Note: the PDK is modified. The flow below ran on IHP SG13G2 with a modified .lib file, in which the cells' delays, pin capacitances and power were randomly rescaled. The results are therefore not those of the original IHP SG13G2. The other PDK files (.lef, .gds, wire RC) are unchanged.

==> config.mk <==
export PLATFORM = ihp-sg13g2
export DESIGN_NAME = io_output_ctrl
export DESIGN_NICKNAME = d
export VERILOG_FILES = /design/src/rtl/io_output_ctrl_pkg.sv /design/src/rtl/io_output_ctrl_debounce.sv /design/src/rtl/io_output_ctrl.sv
export SDC_FILE = /design/constraint.sdc
export NUM_CORES = 1
export LEC_CHECK = 0
export BUFFER_PORTS_ARGS = -buffer_cell sg13g2_buf_2
export CAP_MARGIN = 15
export CORE_ASPECT_RATIO = 2
export CORE_MARGIN = 22
export CORE_UTILIZATION = 40
export DETAILED_ROUTE_END_ITERATION = 10
export LIB_FILES = /design/modified/sg13g2_stdcell_typ_1p20V_25C.lib
export SYNTH_ARGS = -nofsm -noshare
export SYNTH_HDL_FRONTEND = slang
export SYNTH_SLANG_ARGS = --single-unit
==> constraint.sdc <==
create_clock -name i_clk -period 1.8 [get_ports i_clk]
set_input_delay 0.09 -clock i_clk [delete_from_list [all_inputs] [get_ports i_clk]]
set_output_delay 0.09 -clock i_clk [all_outputs]
set_load 0.02 [all_outputs]
==> src/rtl/io_output_ctrl_pkg.sv <==
// Shared address-map tags, blank-digit constant, decode and byte-merge helpers
// for the memory-mapped I/O output controller.
// Pure declarations: no latency, no flow control.
package io_pkg;

  // Region tags compared against address bits [31:12].
  localparam logic [19:0] IO_LEDR_BASE   = 20'h10000;
  localparam logic [19:0] IO_LEDG_BASE   = 20'h10001;
  localparam logic [19:0] IO_HEXLO_BASE  = 20'h10002;
  localparam logic [19:0] IO_HEXHI_BASE  = 20'h10003;
  localparam logic [19:0] IO_LCD_BASE    = 20'h10004;
  localparam logic [19:0] IO_SW_BASE     = 20'h10010;
  localparam logic [19:0] IO_BTN_BASE    = 20'h10011;
  localparam logic [19:0] IO_BTNCAP_BASE = 20'h10012;

  // All segments off (segments are active-low).
  localparam logic [6:0] HEX_BLANK = 7'h7F;

  typedef enum logic [3:0] {
    RG_NONE,
    RG_LEDR,
    RG_LEDG,
    RG_HEXLO,
    RG_HEXHI,
    RG_LCD,
    RG_SW,
    RG_BTN,
    RG_BTNCAP
  } io_region_e;

  // HEX7-4 only exists on boards built with eight digits.
  function automatic io_region_e io_decode(input logic [19:0] tag, input int num_hex);
    io_region_e r;
    case (tag)
      IO_LEDR_BASE:   r = RG_LEDR;
      IO_LEDG_BASE:   r = RG_LEDG;
      IO_HEXLO_BASE:  r = RG_HEXLO;
      IO_HEXHI_BASE:  r = (num_hex == 8) ? RG_HEXHI : RG_NONE;
      IO_LCD_BASE:    r = RG_LCD;
      IO_SW_BASE:     r = RG_SW;
      IO_BTN_BASE:    r = RG_BTN;
      IO_BTNCAP_BASE: r = RG_BTNCAP;
      default:        r = RG_NONE;
    endcase
    return r;
  endfunction

  function automatic logic [31:0] byte_mask(input logic [3:0] m);
    logic [31:0] bm;
    for (int i = 0; i < 4; i++) bm[8*i +: 8] = {8{m[i]}};
    return bm;
  endfunction

  function automatic logic [31:0] byte_merge(input logic [31:0] old_w, input logic [31:0] new_w,
                                             input logic [3:0] m);
    return (old_w & ~byte_mask(m)) | (new_w & byte_mask(m));
  endfunction

endpackage

==> src/rtl/io_output_ctrl_debounce.sv <==
// Two-flop synchroniser plus level debouncer for one asynchronous input.
// Latency: 2 sync cycles + DEB_CYCLES stable cycles before the level is accepted.
// No flow control; rise pulses for one cycle on the edge where stable goes 0->1.
// Ports: clk, reset (sync, active-low), din (raw pin), stable (debounced level), rise (accept-high strobe).
module io_debounce #(
  parameter int unsigned DEB_CYCLES = 16'd50000
) (
  input  logic clk,
  input  logic reset,
  input  logic din,
  output logic stable,
  output logic rise
);

  localparam int CW = $clog2(DEB_CYCLES) + 1;
  localparam logic [CW-1:0] CNT_LAST = CW'(DEB_CYCLES - 1);

  logic          sync1;
  logic          sync2;
  logic [CW-1:0] cnt;

  // The toggle edge that takes stable from 0 to 1.
  assign rise = ~stable & sync2 & (cnt == CNT_LAST);

  always_ff @(posedge clk) begin
    if (!reset) begin
      sync1  <= 1'b0;
      sync2  <= 1'b0;
      cnt    <= '0;
      stable <= 1'b0;
    end else begin
      sync1 <= din;
      sync2 <= sync1;
      // Any agreement restarts the count, so only an unbroken run of
      // DEB_CYCLES disagreeing cycles flips the output; cnt never wraps.
      if (sync2 == stable) begin
        cnt <= '0;
      end else if (cnt == CNT_LAST) begin
        stable <= ~stable;
        cnt    <= '0;
      end else begin
        cnt <= cnt + 1'b1;
      end
    end
  end

endmodule

==> src/rtl/io_output_ctrl.sv <==
// Memory-mapped I/O output registers (LEDR/LEDG/HEX/LCD), switch sync, button debounce and capture.
// Latency: stores land at the clock edge; loads return registered data one cycle after i_ld_en.
// No backpressure: every strobe is accepted; o_ld_valid pulses once per accepted load.
// Ports: i_clk/i_reset; store i_st_*; load i_ld_en/i_ld_addr -> o_ld_data/o_ld_valid/o_ld_err;
//        raw pins i_io_sw/i_io_btn; registered board outputs o_io_ledr/ledg/hex/lcd.
module io_output_ctrl
  import io_pkg::*;
#(
  parameter int          LEDR_W     = 17,
  parameter int          LEDG_W     = 8,
  parameter int          NUM_HEX    = 8,
  parameter int          SW_W       = 17,
  parameter int          BTN_W      = 4,
  parameter int unsigned DEB_CYCLES = 16'd50000
) (
  input  logic                 i_clk,
  input  logic                 i_reset,
  input  logic                 i_st_en,
  input  logic [31:0]          i_st_addr,
  input  logic [31:0]          i_st_data,
  input  logic [3:0]           i_st_bmask,
  input  logic                 i_ld_en,
  input  logic [31:0]          i_ld_addr,
  output logic [31:0]          o_ld_data,
  output logic                 o_ld_valid,
  output logic                 o_ld_err,
  input  logic [SW_W-1:0]      i_io_sw,
  input  logic [BTN_W-1:0]     i_io_btn,
  output logic [LEDR_W-1:0]    o_io_ledr,
  output logic [LEDG_W-1:0]    o_io_ledg,
  output logic [NUM_HEX*7-1:0] o_io_hex,
  output logic [31:0]          o_io_lcd
);

  logic [LEDR_W-1:0] ledr;
  logic [LEDG_W-1:0] ledg;
  logic [3:0][6:0]   hex_lo;
  logic [31:0]       hex_lo_word;
  logic [31:0]       hex_hi_word;
  logic [31:0]       lcd;
  logic [SW_W-1:0]   sw_s1;
  logic [SW_W-1:0]   sw_s2;
  logic [BTN_W-1:0]  deb;
  logic [BTN_W-1:0]  deb_rise;
  logic [BTN_W-1:0]  cap;
  logic [BTN_W-1:0]  cap_clr;
  io_region_e        st_region;
  io_region_e        ld_region;
  logic [31:0]       ld_word;
  logic              ld_unmapped;
  logic              unused_addr_bits;

  assign st_region = io_decode(i_st_addr[31:12], NUM_HEX);
  assign ld_region = io_decode(i_ld_addr[31:12], NUM_HEX);
  assign unused_addr_bits = ^{i_st_addr[11:0], i_ld_addr[11:0]};

  // Digit n sits in byte n bits [6:0]; bit 7 is not stored and reads 0.
  assign hex_lo_word = {1'b0, hex_lo[3], 1'b0, hex_lo[2], 1'b0, hex_lo[1], 1'b0, hex_lo[0]};

  always_ff @(posedge i_clk) begin
    if (!i_reset) begin
      ledr <= '0;
      ledg <= '0;
      lcd  <= '0;
      for (int n = 0; n < 4; n++) hex_lo[n] <= HEX_BLANK;
    end else if (i_st_en) begin
      case (st_region)
        RG_LEDR: ledr <= LEDR_W'(byte_merge(32'(ledr), i_st_data, i_st_bmask));
        RG_LEDG: ledg <= LEDG_W'(byte_merge(32'(ledg), i_st_data, i_st_bmask));
        RG_LCD:  lcd  <= byte_merge(lcd, i_st_data, i_st_bmask);
        RG_HEXLO: begin
          for (int n = 0; n < 4; n++)
            if (i_st_bmask[n]) hex_lo[n] <= i_st_data[8*n +: 7];
        end
        default: ;
      endcase
    end
  end

  if (NUM_HEX == 8) begin : g_hex_hi
    logic [3:0][6:0] hex_hi;

    always_ff @(posedge i_clk) begin
      if (!i_reset) begin
        for (int n = 0; n < 4; n++) hex_hi[n] <= HEX_BLANK;
      end else if (i_st_en && st_region == RG_HEXHI) begin
        for (int n = 0; n < 4; n++)
          if (i_st_bmask[n]) hex_hi[n] <= i_st_data[8*n +: 7];
      end
    end

    assign hex_hi_word = {1'b0, hex_hi[3], 1'b0, hex_hi[2], 1'b0, hex_hi[1], 1'b0, hex_hi[0]};
    assign o_io_hex    = {hex_hi, hex_lo};
  end else begin : g_hex_lo_only
    // Never selected by the load mux: the decoder reports HEX7-4 as unmapped.
    assign hex_hi_word = '0;
    assign o_io_hex    = hex_lo;
  end

  always_ff @(posedge i_clk) begin
    if (!i_reset) begin
      sw_s1 <= '0;
      sw_s2 <= '0;
    end else begin
      sw_s1 <= i_io_sw;
      sw_s2 <= sw_s1;
    end
  end

  for (genvar b = 0; b < BTN_W; b++) begin : g_btn
    io_debounce #(.DEB_CYCLES(DEB_CYCLES)) u_deb (
      .clk   (i_clk),
      .reset (i_reset),
      .din   (i_io_btn[b]),
      .stable(deb[b]),
      .rise  (deb_rise[b])
    );
  end

  // Write-1-to-clear; a press landing on the same edge as its clear wins.
  assign cap_clr = (i_st_en && st_region == RG_BTNCAP)
                 ? BTN_W'(i_st_data & byte_mask(i_st_bmask)) : '0;

  always_ff @(posedge i_clk) begin
    if (!i_reset) cap <= '0;
    else          cap <= (cap & ~cap_clr) | deb_rise;
  end

  // Reads sample pre-edge register state, giving read-before-write on collisions.
  always_comb begin
    ld_word     = '0;
    ld_unmapped = 1'b0;
    case (ld_region)
      RG_LEDR:   ld_word = 32'(ledr);
      RG_LEDG:   ld_word = 32'(ledg);
      RG_HEXLO:  ld_word = hex_lo_word;
      RG_HEXHI:  ld_word = hex_hi_word;
      RG_LCD:    ld_word = lcd;
      RG_SW:     ld_word = 32'(sw_s2);
      RG_BTN:    ld_word = 32'(deb);
      RG_BTNCAP: ld_word = 32'(cap);
      default:   ld_unmapped = 1'b1;
    endcase
  end

  always_ff @(posedge i_clk) begin
    if (!i_reset) begin
      o_ld_data  <= '0;
      o_ld_valid <= 1'b0;
      o_ld_err   <= 1'b0;
    end else begin
      o_ld_valid <= i_ld_en;
      if (i_ld_en) begin
        o_ld_data <= ld_word;
        o_ld_err  <= ld_unmapped;
      end
    end
  end

  assign o_io_ledr = ledr;
  assign o_io_ledg = ledg;
  assign o_io_lcd  = lcd;

endmodule

==> ihp-sg13g2_excerpts/config.mk <==
# From ihp-sg13g2/config.mk (excerpt)
# A value set with ?= is a default, which the design's own settings replace.
export DONT_USE_CELLS += \
sg13g2_lgcp_1 \
sg13g2_sighold \
sg13g2_slgcp_1 \
sg13g2_dfrbp_2
export MIN_ROUTING_LAYER    ?= Metal2
export MAX_ROUTING_LAYER    ?= Metal5
==> ihp-sg13g2_excerpts/tech.lef <==
# From ihp-sg13g2/lef/sg13g2_tech.lef (excerpt)
LAYER Metal2
  TYPE ROUTING ;
  DIRECTION VERTICAL ;
  PITCH 0.48 ;
  WIDTH 0.20 ;
END Metal2
LAYER Metal3
  TYPE ROUTING ;
  DIRECTION HORIZONTAL ;
  PITCH 0.42 ;
  WIDTH 0.20 ;
END Metal3
LAYER Metal4
  TYPE ROUTING ;
  DIRECTION VERTICAL ;
  PITCH 0.48 ;
  WIDTH 0.20 ;
END Metal4
LAYER Metal5
  TYPE ROUTING ;
  DIRECTION HORIZONTAL ;
  PITCH 0.42 ;
  WIDTH 0.20 ;
END Metal5
# From ihp-sg13g2/lef/sg13g2_stdcell.lef (excerpt)
SITE CoreSite
  CLASS CORE ;
  SIZE 0.48 BY 3.78 ;
END CoreSite
==> ihp-sg13g2_excerpts/setRC.tcl <==
# From ihp-sg13g2/setRC.tcl (excerpt)
# kohm/um and pF/um, for estimates until the routed wires are extracted.
set_layer_rc -layer Metal2 -resistance 2.53519E-03 -capacitance 1.69121E-04
set_layer_rc -layer Metal3 -resistance 1.54329E-03 -capacitance 1.82832E-04
set_layer_rc -layer Metal4 -resistance 6.31424E-04 -capacitance 1.66454E-04
set_layer_rc -layer Metal5 -resistance 6.84051E-04 -capacitance 8.57431E-05
set_wire_rc -signal -resistance 2.07259E-03 -capacitance 1.73072E-04
set_wire_rc -clock -resistance 2.48603E-03 -capacitance 1.44812E-04
==> ihp-sg13g2_excerpts/modified/cells.lib <==
/* modified .lib (not the original values) */
/* Excerpt of the modified library that the flow read. It holds, for a selection of cell families,
   the type with the most instances after synthesis (run 1). Some cells of the worst setup path
   after synthesis (run 1) are included. Delay tables are given for some arcs of that path, cut to
   the rows and columns near its slews and loads. The other tables are samples, cut to their first
   index points. Everything else is left out. */
/* /design/modified/sg13g2_stdcell_typ_1p20V_25C.lib (modified) */
library (sg13g2_stdcell_typ_1p20V_25C) {
  delay_model : table_lookup;
  capacitive_load_unit (1,pf);
  leakage_power_unit : "1pW";
  time_unit : "1ns";
  voltage_unit : "1V";
  input_threshold_pct_fall : 50;
  input_threshold_pct_rise : 50;
  nom_voltage : 1.2;
  output_threshold_pct_fall : 50;
  output_threshold_pct_rise : 50;
  slew_lower_threshold_pct_fall : 20;
  slew_lower_threshold_pct_rise : 20;
  slew_upper_threshold_pct_fall : 80;
  slew_upper_threshold_pct_rise : 80;
  power_lut_template (POWER_7x7ds1) {
    variable_1 : input_transition_time;
    variable_2 : total_output_net_capacitance;
  }
  lu_table_template (TIMING_DELAY_7x7ds1) {
    variable_1 : input_net_transition;
    variable_2 : total_output_net_capacitance;
  }
  power_lut_template (passive_POWER_7x1ds1) {
    variable_1 : input_transition_time;
  }
  cell (sg13g2_a21oi_1) {
    area : 9.072;
    cell_leakage_power : 111.043;
    pin (Y) {
      direction : "output";
      function : "!((A1*A2)+B1)";
      timing () {
        related_pin : "A1";
        timing_sense : negative_unate;
        timing_type : combinational;
        cell_rise (TIMING_DELAY_7x7ds1) {
          index_1 ("0.0186, 0.0966");
          index_2 ("0.001, 0.0234, 0.039");
          values ( \
            "0.0558231, 0.212657, 0.319796", \
            "0.0864509, 0.251283, 0.358927" \
          );
        }
      }
    }
    pin (A1) {
      direction : "input";
      capacitance : 0.00229058;
    }
    pin (A2) {
      direction : "input";
      capacitance : 0.00231761;
    }
    pin (B1) {
      direction : "input";
      capacitance : 0.0021875;
    }
  }
  cell (sg13g2_and2_1) {
    area : 9.072;
    cell_leakage_power : 138.986;
    pin (X) {
      direction : "output";
      function : "(A*B)";
    }
    pin (A) {
      direction : "input";
      capacitance : 0.00200862;
    }
    pin (B) {
      direction : "input";
      capacitance : 0.00200353;
    }
  }
  cell (sg13g2_and3_1) {
    area : 12.7008;
    pin (X) {
      direction : "output";
      function : "(A*B*C)";
      timing () {
        related_pin : "C";
        timing_sense : positive_unate;
        timing_type : combinational;
        cell_rise (TIMING_DELAY_7x7ds1) {
          index_1 ("0.174, 0.3294");
          index_2 ("0.001, 0.0234");
          values ( \
            "0.184863, 0.2786", \
            "0.223221, 0.320574" \
          );
        }
      }
    }
    pin (A) {
      direction : "input";
      capacitance : 0.00200322;
    }
    pin (B) {
      direction : "input";
      capacitance : 0.00198638;
    }
    pin (C) {
      direction : "input";
      capacitance : 0.00199276;
    }
  }
  cell (sg13g2_buf_1) {
    area : 7.2576;
    cell_leakage_power : 115.833;
    pin (X) {
      direction : "output";
      function : "A";
    }
    pin (A) {
      direction : "input";
      capacitance : 0.00185598;
    }
  }
  cell (sg13g2_buf_16) {
    area : 45.36;
    pin (X) {
      direction : "output";
      function : "A";
      timing () {
        related_pin : "A";
        timing_sense : positive_unate;
        timing_type : combinational;
        cell_rise (TIMING_DELAY_7x7ds1) {
          index_1 ("0.0186, 0.0966");
          index_2 ("0.001, 0.3744, 0.624");
          values ( \
            "0.057089, 0.132541, 0.177483", \
            "0.0954822, 0.172152, 0.216999" \
          );
        }
      }
    }
    pin (A) {
      direction : "input";
      capacitance : 0.0139809;
    }
  }
  cell (sg13g2_dfrbpq_1) {
    area : 48.9888;
    cell_leakage_power : 678.986;
    pin (Q) {
      direction : "output";
      function : "IQ";
      timing () {
        related_pin : "CLK";
        timing_sense : non_unate;
        timing_type : rising_edge;
        cell_rise (TIMING_DELAY_7x7ds1) {
          index_1 ("0.0186, 0.0966");
          index_2 ("0.001, 0.0234, 0.039");
          values ( \
            "0.192264, 0.272514, 0.325793", \
            "0.238476, 0.319433, 0.372855" \
          );
        }
      }
    }
    pin (CLK) {
      direction : "input";
      capacitance : 0.00202187;
      internal_power () {
        rise_power (passive_POWER_7x1ds1) {
          index_1 ("0.0186, 0.0966, 0.174");
          values ( \
            "0.00994212, 0.00959445, 0.00961821" \
          );
        }
      }
    }
    pin (D) {
      direction : "input";
      capacitance : 0.00103632;
    }
    pin (RESET_B) {
      direction : "input";
      capacitance : 0.00371326;
    }
    ff (IQ,IQN) {
      clear : "RESET_B'";
      clocked_on : "CLK";
      next_state : "D";
    }
  }
  cell (sg13g2_inv_1) {
    area : 5.4432;
    cell_leakage_power : 61.1131;
    pin (Y) {
      direction : "output";
      function : "!(A)";
      timing () {
        related_pin : "A";
        timing_sense : negative_unate;
        timing_type : combinational;
        cell_rise (TIMING_DELAY_7x7ds1) {
          index_1 ("0.0186, 0.0966, 0.174");
          index_2 ("0.001, 0.0234, 0.039");
          values ( \
            "0.0220042, 0.0908397, 0.137107", \
            "0.0426217, 0.136296, 0.184406", \
            "0.0529215, 0.172302, 0.226024" \
          );
        }
      }
    }
    pin (A) {
      direction : "input";
      capacitance : 0.00266673;
    }
  }
  cell (sg13g2_mux2_1) {
    area : 18.144;
    cell_leakage_power : 302.997;
    pin (X) {
      direction : "output";
      function : "(!S*A0)+(S*A1)";
      timing () {
        related_pin : "A0";
        timing_sense : positive_unate;
        timing_type : combinational;
        cell_rise (TIMING_DELAY_7x7ds1) {
          index_1 ("0.0186, 0.0966");
          index_2 ("0.001, 0.0234");
          values ( \
            "0.0668757, 0.126655", \
            "0.0969375, 0.156998" \
          );
        }
      }
      internal_power () {
        related_pin : "S";
        rise_power (POWER_7x7ds1) {
          index_1 ("0.0186, 0.0966");
          index_2 ("0.001, 0.0234, 0.039");
          values ( \
            "0.0122536, 0.0127674, 0.0128046", \
            "0.0121303, 0.0126181, 0.0126969" \
          );
        }
      }
    }
    pin (A0) {
      direction : "input";
      capacitance : 0.00214102;
    }
    pin (A1) {
      direction : "input";
      capacitance : 0.00222115;
    }
    pin (S) {
      direction : "input";
      capacitance : 0.00388874;
    }
  }
  cell (sg13g2_nand3_1) {
    area : 9.072;
    cell_leakage_power : 129.034;
    pin (Y) {
      direction : "output";
      function : "!(A*B*C)";
      timing () {
        related_pin : "C";
        timing_sense : negative_unate;
        timing_type : combinational;
        cell_fall (TIMING_DELAY_7x7ds1) {
          index_1 ("0.0186, 0.0966, 0.174");
          index_2 ("0.001, 0.0234, 0.039");
          values ( \
            "0.0468639, 0.157861, 0.234063", \
            "0.0679722, 0.183486, 0.260097", \
            "0.081909, 0.20515, 0.28277" \
          );
        }
      }
      internal_power () {
        related_pin : "C";
        rise_power (POWER_7x7ds1) {
          index_1 ("0.0186, 0.0966");
          index_2 ("0.001, 0.0234, 0.039");
          values ( \
            "0.00202568, 0.00203595, 0.00200183", \
            "0.00184282, 0.00194405, 0.00193906" \
          );
        }
      }
    }
    pin (A) {
      direction : "input";
      capacitance : 0.0025054;
    }
    pin (B) {
      direction : "input";
      capacitance : 0.00261826;
    }
    pin (C) {
      direction : "input";
      capacitance : 0.00259188;
    }
  }
  cell (sg13g2_nor2_1) {
    area : 7.2576;
    cell_leakage_power : 94.5328;
    pin (Y) {
      direction : "output";
      function : "!(A+B)";
    }
    pin (A) {
      direction : "input";
      capacitance : 0.00307109;
    }
    pin (B) {
      direction : "input";
      capacitance : 0.00294825;
    }
  }
  cell (sg13g2_nor4_2) {
    area : 21.7728;
    pin (Y) {
      direction : "output";
      function : "!(A+B+C+D)";
      timing () {
        related_pin : "A";
        timing_sense : negative_unate;
        timing_type : combinational;
        cell_rise (TIMING_DELAY_7x7ds1) {
          index_1 ("0.0186, 0.0966");
          index_2 ("0.001, 0.0468");
          values ( \
            "0.151237, 0.525115", \
            "0.185858, 0.560483" \
          );
        }
      }
    }
    pin (A) {
      direction : "input";
      capacitance : 0.00581647;
    }
    pin (B) {
      direction : "input";
      capacitance : 0.00577433;
    }
    pin (C) {
      direction : "input";
      capacitance : 0.00572878;
    }
    pin (D) {
      direction : "input";
      capacitance : 0.00558931;
    }
  }
  cell (sg13g2_o21ai_1) {
    area : 9.072;
    cell_leakage_power : 224.153;
    pin (Y) {
      direction : "output";
      function : "!((A1+A2)*B1)";
      timing () {
        related_pin : "A1";
        timing_sense : negative_unate;
        timing_type : combinational;
        cell_rise (TIMING_DELAY_7x7ds1) {
          index_1 ("0.0186, 0.0966");
          index_2 ("0.001, 0.0234, 0.039");
          values ( \
            "0.0761993, 0.254935, 0.377322", \
            "0.108697, 0.291876, 0.414586" \
          );
        }
      }
    }
    pin (A1) {
      direction : "input";
      capacitance : 0.00330412;
    }
    pin (A2) {
      direction : "input";
      capacitance : 0.00327379;
    }
    pin (B1) {
      direction : "input";
      capacitance : 0.00314544;
    }
  }
  cell (sg13g2_or2_1) {
    area : 9.072;
    cell_leakage_power : 170.045;
    pin (X) {
      direction : "output";
      function : "(A+B)";
    }
    pin (A) {
      direction : "input";
      capacitance : 0.00266625;
    }
    pin (B) {
      direction : "input";
      capacitance : 0.00248089;
    }
  }
  cell (sg13g2_or4_1) {
    area : 14.5152;
    pin (X) {
      direction : "output";
      function : "(A+B+C+D)";
      timing () {
        related_pin : "A";
        timing_sense : positive_unate;
        timing_type : combinational;
        cell_fall (TIMING_DELAY_7x7ds1) {
          index_1 ("0.0186, 0.0966");
          index_2 ("0.001, 0.0234");
          values ( \
            "0.214274, 0.314286", \
            "0.244386, 0.344374" \
          );
        }
      }
    }
    pin (A) {
      direction : "input";
      capacitance : 0.00279488;
    }
    pin (B) {
      direction : "input";
      capacitance : 0.00269692;
    }
    pin (C) {
      direction : "input";
      capacitance : 0.00266154;
    }
    pin (D) {
      direction : "input";
      capacitance : 0.00257287;
    }
  }
  cell (sg13g2_tiehi) {
    area : 7.2576;
    cell_leakage_power : 65.6147;
    pin (L_HI) {
      direction : "output";
      function : "1";
    }
  }
  cell (sg13g2_xor2_1) {
    area : 14.5152;
    cell_leakage_power : 247.655;
    pin (X) {
      direction : "output";
      function : "(A^B)";
      timing () {
        related_pin : "A";
        timing_sense : non_unate;
        timing_type : combinational;
        cell_rise (TIMING_DELAY_7x7ds1) {
          index_1 ("0.0186, 0.0966, 0.174");
          index_2 ("0.001, 0.0234, 0.039");
          values ( \
            "0.0575517, 0.186854, 0.275412", \
            "0.0855928, 0.219292, 0.308138", \
            "0.102753, 0.246597, 0.336188" \
          );
        }
      }
    }
    pin (A) {
      direction : "input";
      capacitance : 0.00471112;
    }
    pin (B) {
      direction : "input";
      capacitance : 0.0042112;
    }
  }
}
(results with the modified .lib)
Word level (Yosys, flattened, before mapping)
Cells that the tools add are included.
- register bits: 265
- input port bits: 125
- output and inout port bits: 147
- logic and storage cells: 130
- $add $sub $neg: 4
- eq/ne operators: 38
- multiplexer cells: 5
- bitwise operators: 28
- reduce and logical (&&, ||, !) cells: 22
- operators with widths (cell ; count):
    equality test 20 x 17 -> 1 bit (second input constant) ; 16
    one-hot mux 32 bit (8 select lines) ; 1
    adder 17 x 1 -> 17 bit (second input constant) ; 4
    equality test 17 x 16 -> 1 bit (second input constant) ; 4
    AND 32 bit ; 2
    one-hot mux 4 bit (8 select lines) ; 2
    inverter 32 bit ; 1
    OR 32 bit ; 1
    equality test 4 x 3 -> 1 bit (second input constant) ; 6
    AND reduction 2 bit ; 11
    AND 17 bit ; 1
    OR 17 bit ; 1
    equality test 4 x 2 -> 1 bit (second input constant) ; 4
    AND reduction 3 bit ; 4
    OR reduction 3 bit ; 4
    inverter 1 bit ; 9
    AND 1 bit ; 8
    AND 8 bit ; 1
    equality test 4 x 1 -> 1 bit (second input constant) ; 2
    equality test 4 bit (second input constant) ; 2
    OR 8 bit ; 1
    OR reduction 8 bit ; 1
    AND 4 bit ; 1
    equality test 1 bit ; 4
    5 further kinds ; 6

Longest topological paths before layout
Gate-level depths: netlist (run 1).
- word-level depth: 8
- mapped depth: 9
- gate-level depth less buffers: 5

Modules after synthesis
Synthesis (run 1) repeated with hierarchy kept, for this count alone.
- cell total of the unflattened synthesis: 1330
- area, all modules: 23840.9 sq um
- by module, submodules not included (module ; instances ; cells an instance ; area an instance (sq um) ; seq. area each (sq um)):
    io_output_ctrl ; 1 ; 915 ; 16351.1 ; 9062.9
    io_debounce (g_btn[0].u_deb ...) ; 3 ; 104 ; 1881.5 ; 979.8
    io_debounce (g_btn[3].u_deb) ; 1 ; 103 ; 1845.2 ; 979.8

Least setup slack after synthesis (run 1)
OpenSTA, ideal clock, no wires.
- kind: input -> register
- start point: input i_st_addr[30]
- end point: register hex_lo, in the netlist o_io_hex[3]
- library setup time: 145 ps
- data arrival time: 1223 ps
- data required time: 1655 ps
- slack: 431 ps
- stages: 8
- path buffers: 3
- cell sequence: or4_1 buf_4 nor4_2 and3_1 buf_8 buf_16 nand3_1 nand3_1
- cells in the longest elaborated chain, start to end: 4
- elaborated cells between the ends (all ways): 11
- those cells by class: eq/ne (9); mux (1); reduce/logical (1)
- RTL lines (element ; RTL line ; source):
    start: declaration ; io_output_ctrl.sv:19 ; input logic [31:0] i_st_addr,
    equality test 20 x 17 -> 1 bit ; io_output_ctrl_pkg.sv:34 ; case (tag)
    one-hot mux 4 bit (8 select lines) * ; io_output_ctrl_pkg.sv:34 ;
    equality test 4 x 2 -> 1 bit * ; io_output_ctrl.sv:67 ; case (st_region)
    AND reduction 3 bit (no source line) * ; -- ;
    end signal: indexed assignment ; io_output_ctrl.sv:73 ; if (i_st_bmask[n]) hex_lo[n] <= i_st_data[8*n +: 7];
    end: declaration ; io_output_ctrl.sv:37 ; logic [3:0][6:0] hex_lo;
Every way passes the cells marked *; elsewhere a longest branch is shown, timed or not.
A chain may end at the register's enable or synchronous reset.

Worst setup path in the final report (run 1)
- start point: register g_btn[2].u_deb.cnt[11]
- end point: register g_btn[2].u_deb.cnt[6]
- cells in the longest elaborated chain, start to end: 2
- RTL lines (element ; RTL line ; source):
    start: declaration ; io_output_ctrl_debounce.sv:20 ; logic [CW-1:0] cnt;
    start signal: assignment ; io_output_ctrl_debounce.sv:42 ; cnt <= cnt + 1'b1;
    equality test 17 x 16 -> 1 bit ; io_output_ctrl_debounce.sv:38 ; end else if (cnt == CNT_LAST) begin
    OR reduction 3 bit (no source line) ; -- ;
No other way between the ends.

Use of the excerpt's cells after synthesis (run 1)
- cells by type (cell type ; count ; area (sq um)):
    dfrbpq_1 ; 265 ; 12982.0
    nand3_1 ; 159 ; 1442.4
    and2_1 ; 92 ; 834.6
    nor2_1 ; 91 ; 660.4
    buf_1 ; 86 ; 624.2
    mux2_1 ; 79 ; 1433.4
    a21oi_1 ; 58 ; 526.2
    xor2_1 ; 39 ; 566.1
    o21ai_1 ; 38 ; 344.7
    inv_1 ; 15 ; 81.6
    or2_1 ; 7 ; 63.5
    and3_1 ; 6 ; 76.2
    nor4_2 ; 4 ; 87.1
    or4_1 ; 4 ; 58.1
    buf_16 ; 2 ; 90.7
    tiehi ; 1 ; 7.3
    other types (20) ; 374 ; 3811.0
    total ; 1320 ; 23689.5

Slew, load and delay along the worst setup path after synthesis (run 1)
OpenSTA, ideal clock, no wires.
- kind: input -> register
- input arrival: 0.0900 ns
- arc by arc (cell type ; timing arc ; edges ; input transition (ns) ; output load (pF) ; arc delay (ns)):
    or4_1 ; A->X ; fall->fall ; 0.0000 ; 0.0029 ; 0.2156
    buf_4 ; A->X ; fall->fall ; 0.0480 ; 0.0178 ; 0.0900
    nor4_2 ; A->Y ; fall->rise ; 0.0301 ; 0.0211 ; 0.3204
    and3_1 ; C->X ; rise->rise ; 0.3211 ; 0.0071 ; 0.2478
    buf_8 ; A->X ; rise->rise ; 0.0637 ; 0.0500 ; 0.0990
    buf_16 ; A->X ; rise->rise ; 0.0406 ; 0.0270 ; 0.0732
    nand3_1 ; C->Y ; rise->fall ; 0.0222 ; 0.0025 ; 0.0552
    nand3_1 ; C->Y ; fall->rise ; 0.0381 ; 0.0010 ; 0.0320
- data arrival time: 1.2233 ns
- data required time: 1.6546 ns
- slack: 0.4313 ns

(results with the modified .lib)
==> impl_metrics.ini, run 1 <==
[cts]
clkLatencyLatePin_ns = 0.26
cts_buffers = 43
htree_num_levels = 3
clk_pin_slew_ns = 0.02
clockBufferDepth = 3
clock_sinks = 265
clock-root-buffer = buf_16
cts_tree = built
cts_resized = 0

[outcome]
status = complete, no violations

[global_routing]
grt_pass1_wl_um = 84000
track_usage_pct = 9.05
grt_overflow_total = 0
grt_pass1_vias = 10800
antenna_found_initial = 0
grt_max_degree = 9

[timing]
rsz0062_at_grt = false
maxSlewViolCount = 0
drv_fanout = 0
setup_tns_ns = 0
min_period_ns = 1.46
whs_ns = 0.0363
tightest_slew_ns = 0.467
hold_viol_final = 0
skew_ns = 0.00966
post-route-period-util_pct = 81.3
maxSlewHeadroom_pct = 81.4
max_freq_mhz = 684
setup_ws_ns = 0.337
finalSetupViolations = 0

[synthesis]
ys_top_cells_by_count = 265 x dfrbpq_1, 159 x nand3_1, 132 x nand2_1, 92 x and2_1, 91 x nor2_1
yosysTopAreaCell = dfrbpq_1
synth_flop_cell = dfrbpq_1
seq_area_frac_synth_pct = 54.8
ys_ff_latch = 265
synth-simple-area-share_pct = 24.1
yosysMostFrequentCell = dfrbpq_1
syn_inst = 1320
synth.area.top_cells = dfrbpq_1 55%, nand3_1 6.1%, mux2_1 6.1%
synth-compound-area-share_pct = 5.29
synth_top_area_share_pct = 54.8
synth.avg_cell_area_um2 = 17.9
synthXorXnorAreaFrac_pct = 4.11
synth_mux_area_share_pct = 6.05
synthesis.area_mm2 = 0.0237
ys_types = 36
synth_comb_area_leader = simple AND/OR/NAND/NOR gates
yosys_warnings = 1

[layout]
drive_above_1_share_pct = 16.4
areaGrowthSynthToFinish_pct = 27.9
fin_area_mm2 = 0.0303
nets = 2036
antennaDiodeCount = 0
final_util_pct = 51.8

[routing]
dr.pass1.iters = 5
vias = 10800
totalWireLength_um = 57200
drc_errors = 0
postRouteAntennaNets = 0
wire_per_inst_um = 29.8
viasPerCell = 5.61
drt_iter0_drc = 683

[setup_path]
critPathLaunch = g_btn[2].u_deb.cnt[11]
r2r_start = g_btn[2].u_deb.cnt[11]
critPathKind = flip-flop to flip-flop
startpoint_type = flip-flop
arrival_ns = 1.57
worst-path-max-fanout = 7
critPathCaptureType = flip-flop
cp.required_ns = 1.91

[floorplan]
n_tap_cell = 0
rows = 90
die_x_um = 216
fp.dieArea_mm2 = 0.0839
start_util_pct = 40.5
ioPinCount = 272
coreArea_mm2 = 0.0585
die_h_um = 388

[place]
placed_area_mm2 = 0.0275
pre_cts_slack_ns = 0.159
dp_hpwl_um = 46900
gp_congestion = 0.581
numPortBuffers = 247

[min_path]
hold_class = primary input to flip-flop
hp-start = i_st_data[16]

[power_and_ir_drop]
p_leak_nw = 2230
ir_worst_vdd_mv = 14.6
cellPowerDensity_mw_per_mm2 = 474

[flow_run]
cap_violations = 0
-- metrics by stage --
step / cells / power [mW]
after floorplan: 1584 / 7.44
after global placement: 1833 / 7.65
after detailed placement: 1833 / 7.66
after CTS: 1917 / 14.4
after global routing: 1917 / 14.7
final: 1917 / 14.4
-- cell type report --
class / instances / area [um^2]
Inverter: 15 / 81.6
Tie cell: 265 / 1920
Multi-Input combinational cell: 919 / 9360
Clock buffer: 51 / 2280
Sequential cell: 265 / 13000
Fill cell: 3246 / 28200
Timing Repair Buffer: 402 / 3680
-- cells in the final DEF (no fill, tap or decap), drive strengths merged --
master	count
or4	5
or2	7
a21oi	58
xnor2	28
tiehi	265
nand3	159
or3	2
and4	4
dlygate4sd3	33
inv	15
nor4	18
a221oi	2
nand4	42
buf	420
nor2	91
o21ai	38
nand2	132
and3	6
nor2b	13
nor3	23
nand3b	4
dfrbpq	265
a21o	3
a22oi	29
xor2	39
nand2b	45
mux2	79
and2	92
-- worst paths after layout --
check	endpoint	slack [ns]	depth (start not counted)
setup reg to reg	g_btn[2].u_deb.cnt[6]	0.34	6
hold / removal	o_io_hex[14]	0.04	3
hold reg to reg	sw_s2[16]	0.31	1
setup / recovery	g_btn[2].u_deb.cnt[6]	0.34	6
-- flip-flops by register name, indices dropped and copies added, names as in the netlist --
signal,cells
g_btn.u_deb.cnt,68
g_btn.u_deb.sync2,4
o_ld_data,32
g_btn.u_deb.stable,4
o_io_lcd,32
o_io_ledg,8
o_io_hex,56
sw_s2,17
o_ld_valid,1
o_io_ledr,17
o_ld_err,1
cap,4
sw_s1,17
g_btn.u_deb.sync1,4
-- power by group --
group	switching, mW	internal, mW	total (mW)
Combinational	0.298	0.250	0.548
Clock	1.60	5.09	6.69
Sequential	0.0228	7.09	7.12
Total	1.92	12.4	14.4
-- critical path, stage by stage (launching register included) --
cell and delay (ns):
dfrbpq_1 0.24, nor4_1 0.29, nand2_1 0.08, nor4_1 0.28
or2_1 0.18, buf_1 0.15, nor2_1 0.09
-- kinds of logic (layout without fill, tap and decap cells) --
| kind of cell | count (synthesis) | in the layout |
|---|---|---|
| flip-flops | 265 | 265 |
| multiplexers | 79 | 79 |
| AO/OA/AOI/OAI | 130 | 130 |
| XOR/XNOR | 67 | 67 |
| buffers and inverters | 135 | 468 |
| AND/OR/NAND/NOR | 643 | 643 |
| other | 1 | 265 |
-- per-layer routing --
layer	GRT usage, %	vias up	routed length (um)
Metal1	-	5642	-
Metal2	24.2	4853	31300
Metal3	12.8	262	23400
Metal4	0.650	4	2420
Metal5	0	-	52
-- what timing repair did --
| action | CTS | global route |
|---|---|---|
| hold endpoints to repair | 43 | 0 |
| setup buffers | 0 | 0 |
| hold buffers | 33 | 0 |
(Power assumes the default switching activity.)
==> run 2, diff against run 1 <==
- clock period: 1.8 -> 1.3 ns (I/O delays scaled with it)
(results with the modified .lib)
==> impl_metrics.ini, run 2 (synthesis results as in run 1) <==
[layout]
largest_reg_flops = 68
mostFrequentLayoutCells = 330 x buf_2, 265 x tiehi, 260 x dfrbpq_1, 161 x buf_1, 159 x nand3_1
fillers = 3253
areaGrowthSynthToFinish_pct = 33.9
nets = 2171
antennaDiodeCount = 0
top_register = g_btn.u_deb.cnt
finalNonFillerCells = 2052
layout_commonest_cell = buf_2
drive_above_1_share_pct = 20.6

[cts]
clk_pin_slew_ns = 0.02
clkLatencyLatePin_ns = 0.26
clock-root-buffer = buf_16
htree_num_levels = 3
cts_tree = built
clock_sinks = 265
clockBufferDepth = 3
cts_buffers = 43

[setup_path]
critPathKind = flip-flop to flip-flop
cp_top_family = simple AND/OR/NAND/NOR gates
critPathCaptureType = flip-flop
cpMostUsedCell = nand4_1
slowest_delay_ns = 0.24
cp.required_ns = 1.42
arrival_ns = 1.39
startpoint_type = flip-flop
crit_buf_inv = 1
cp_slowest_cell = nor4_2
crit_chain = nand4_1 > nor4_2 > nand4_1 > buf_2 > nor3_2 > or2_1
worst-path-max-fanout = 3

[routing]
totalWireLength_um = 58800
drt_iter0_drc = 578
wire_per_inst_um = 28.7
viasPerCell = 5.46
postRouteAntennaNets = 0
drc_errors = 0
wl_metal3_um = 23900
dr.pass1.iters = 5
wl_metal4_um = 2330
wl_metal2_um = 32600
vias = 11200

[floorplan]
ioPinCount = 272
fp.dieArea_mm2 = 0.0839
coreArea_mm2 = 0.0585
rows = 90
die_h_um = 388
n_tap_cell = 0
start_util_pct = 40.5
die_x_um = 216

[timing]
maxSlewHeadroom_pct = 88.9
skew_ns = 0.00697
whs_ns = 0.0350
maxSlewViolCount = 0
min_period_ns = 1.27
drv_fanout = 0
rsz0062_at_grt = true
max_freq_mhz = 787
hold_viol_final = 0
finalSetupViolations = 0
tightest_slew_ns = 0.278
post-route-period-util_pct = 97.8

[global_routing]
grt_overflow_total = 0
grt_max_degree = 9
antenna_found_initial = 0
grt_pass1_wl_um = 86300
grt_pass1_vias = 11400
track_usage_pct = 9.28

[outcome]
status = complete, no violations

[place]
placed_cells = 1940
dp_hpwl_um = 48100
gp_congestion = 0.582
numPortBuffers = 247

[flow_run]
cap_violations = 0

[power_and_ir_drop]
ir_worst_vdd_mv = 19.2
cellPowerDensity_mw_per_mm2 = 629
p_total_mw = 19.9
p_leak_nw = 2130

[min_path]
hold_class = primary input to flip-flop
## run 2: cell types whose count changed in the layout (fill, tap and decap cells not counted), sizes merged
cell and delta:
buf +125, dlygate4sd3 +10
## run 2: cell type report
class	instances	area [um^2]	area share, %
sequential	265	13000	41.0
multi-input combinational	919	9500	30.0
timing repair buffer	537	4940	15.6
clock buffer	51	2280	7.18
tie	265	1920	6.06
inverter	15	81.6	0.257
## run 2: path summary, 6_finish.rpt
check	end	startpoint	slack, ns	depth (start not counted)
worst max register to register	cap[1]	g_btn[1].u_deb.cnt[3]	0.03	6
worst min-delay path	o_ld_data[1]	i_ld_en	0.04	2
worst max-delay path	cap[1]	g_btn[1].u_deb.cnt[3]	0.03	6
worst min register to register	sw_s2[5]	sw_s1[5]	0.31	1
## run 2: stage by stage
step | cell area (um^2) | util, % | TNS, ns | setup slack (ns)
floorplan | 25600 | - | -0.409 | -0.0207
global placement | 28400 | 48.6 | -10.52 | -0.143
detailed placement | 28400 | 48.6 | -13.66 | -0.169
CTS | 31400 | 53.8 | -0.00689 | -0.00689
global route | 31700 | 54.3 | -0.792 | -0.0910
finish | 31700 | 54.3 | 0 | 0.0292
## run 2: timing repair
| item | in CTS | in global routing |
|---|---|---|
| gates resized for setup | 7 | 35 |
| setup endpoints to repair | 14 | 59 |
| hold endpoints to repair | 60 | 0 |
| hold buffers | 43 | 0 |
| setup buffers | 2 | 18 |
| pin swaps | 3 | 34 |
## run 2: report_power, final
part | switching, mW | internal (mW)
combinational | 0.427 | 0.404
sequential | 0.0288 | 9.82
clock | 2.21 | 7.05
total | 2.66 | 17.3
## run 2: per-layer routing
| layer | track usage [%] | part of all wire, % | vias up |
|---|---|---|---|
| Metal1 | - | - | 5908 |
| Metal2 | 24.7 | 55 | 4995 |
| Metal3 | 13.3 | 41 | 290 |
| Metal4 | 0.575 | 4.0 | 6 |
| Metal5 | 0 | 0.031 | - |
==> run 3, diff against run 2 <==
- GPL_TIMING_DRIVEN: not set -> 0
- MAX_ROUTING_LAYER: not set -> Metal4
- SLEW_MARGIN: not set -> 5
(results with the modified .lib)
==> impl_metrics.ini, run 3 (synthesis results as in run 1) <==
[layout]
drive_above_1_share_pct = 22.8
layout_commonest_cell = buf_2
fillers = 3160
mostFrequentLayoutCells = 288 x buf_2, 265 x tiehi, 242 x dfrbpq_1, 159 x nand3_1, 153 x buf_1
areaGrowthSynthToFinish_pct = 37.6
register_area_mm2 = 0.0130
final_util_pct = 55.8
nets = 2174
multi_input_area_mm2 = 0.00965
antennaDiodeCount = 0
largest_reg_flops = 68
top_register = g_btn.u_deb.cnt

[setup_path]
critPathCaptureType = flip-flop
crit_buf_inv = 5
slowest_delay_ns = 0.23
critPathKind = flip-flop to flip-flop
startpoint_type = flip-flop
crit_chain = nand4_1 > buf_8 > nor4_2 > nand4_1 > buf_2 > buf_1 > nand2b_1 > buf_2 > buf_8 > nor2_1
cp.required_ns = 1.42
cp_top_family = simple AND/OR/NAND/NOR gates
arrival_ns = 1.47
worst-path-max-fanout = 8
cp_slowest_cell = dfrbpq_2

[routing]
postRouteAntennaNets = 0
drc_errors = 0
drt_iter0_drc = 850
dr.pass1.iters = 5
viasPerCell = 5.79
totalWireLength_um = 68000
vias = 11900
wire_per_inst_um = 33.1

[cts]
clk_pin_slew_ns = 0.02
clockBufferDepth = 3
clkLatencyLatePin_ns = 0.26
cts_tree = built
htree_num_levels = 3
clock_sinks = 265
cts_buffers = 43
clock-root-buffer = buf_16

[timing]
tightest_slew_ns = 0.390
max_freq_mhz = 738
post-route-period-util_pct = 104
maxSlewViolCount = 0
drv_fanout = 0
hold_viol_final = 0
skew_ns = 0.00607
setup_ws_ns = -0.0542
maxSlewHeadroom_pct = 84.4
whs_ns = 0.0357
rsz0062_at_grt = true
min_period_ns = 1.35
finalSetupViolations = 40

[global_routing]
antenna_found_initial = 0
track_usage_pct = 14.7
grt_overflow_total = 0
grt_pass1_wl_um = 95700
grt_pass1_vias = 11600
grt_max_degree = 9

[min_path]
hold_class = primary input to flip-flop

[floorplan]
fp.dieArea_mm2 = 0.0839
n_tap_cell = 0
ioPinCount = 272
start_util_pct = 40.5
coreArea_mm2 = 0.0585
die_x_um = 216
die_h_um = 388
rows = 90

[power_and_ir_drop]
p_leak_nw = 2100
cellPowerDensity_mw_per_mm2 = 617
ir_worst_vdd_mv = 31.6
p_total_mw = 20.1

[outcome]
status = finished with violations
violations = setup timing

[place]
numPortBuffers = 232
dp_hpwl_um = 54100
gp_congestion = 0.725

[flow_run]
cap_violations = 0
==> run 3: changes by cell type in the layout (fill, tap and decap cells not counted), sizes merged <==
cell         change
buf              -4
dlygate4sd3      +6
dlygate4sd2      +1
==> run 3: path summary, 6_finish.rpt <==
| kind | slack (ns) | depth (start not counted) | start | to |
|---|---|---|---|---|
| max | -0.05 | 10 | g_btn[1].u_deb.cnt[0] | g_btn[1].u_deb.cnt[15] |
| min | 0.04 | 3 | i_st_data[14] | o_io_hex[41] |
| max reg2reg | -0.05 | 10 | g_btn[1].u_deb.cnt[0] | g_btn[1].u_deb.cnt[15] |
| min reg2reg | 0.32 | 1 | sw_s1[1] | sw_s2[1] |
==> run 3: routing by layer <==
layer / track usage [%] / vias up / part of all wire (%) / wire length (um)
Metal5: - / - / 0 / 0
Metal3: 13.8 / 521 / 38 / 25700
Metal4: 2.54 / 0 / 9.4 / 6400
Metal1: - / 5927 / - / -
Metal2: 28.0 / 5443 / 53 / 35900
==> run 3: final cells by class <==
cell class,count,area share (%)
flip-flops and latches,265,39.9
multi-input cells,919,29.6
repair buffers,435,13.4
clock buffers,51,6.98
tie cells,265,5.90
plain buffers,105,3.95
inverters,15,0.256
==> run 3: tightest hold or removal path: stages <==
cell and delay (ns):
buf_2 0.09, nand3_1 0.04, nand3_1 0.05
==> run 3: repair_timing <==
| item | in CTS | in global routing |
|---|---|---|
| setup buffers | 33 | 61 |
| hold buffers | 49 | 0 |
| hold endpoints to repair | 73 | 0 |
| resized for setup | 88 | 88 |
| pin swaps | 20 | 43 |
| endpoints found under the setup margin | 203 | 152 |
==> run 3: power by group <==
part	switching [mW]	total, mW	internal [mW]
combinational	0.501	0.970	0.469
sequential	0.0312	9.86	9.83
clock	2.23	9.28	7.05
==> run 3: stage by stage <==
stage	setup TNS, ns	std cells	setup WS [ns]	instance area (um^2)
after global routing	-4.39	2055	-0.143	32600
after CTS	-0.000613	2001	-0.000613	31800
final	-1.38	2055	-0.0542	32600
after global placement	-65.25	1816	-0.615	27700
after floorplan	-0.409	1584	-0.0207	25600
after detailed placement	-105.94	1881	-1.05	28200
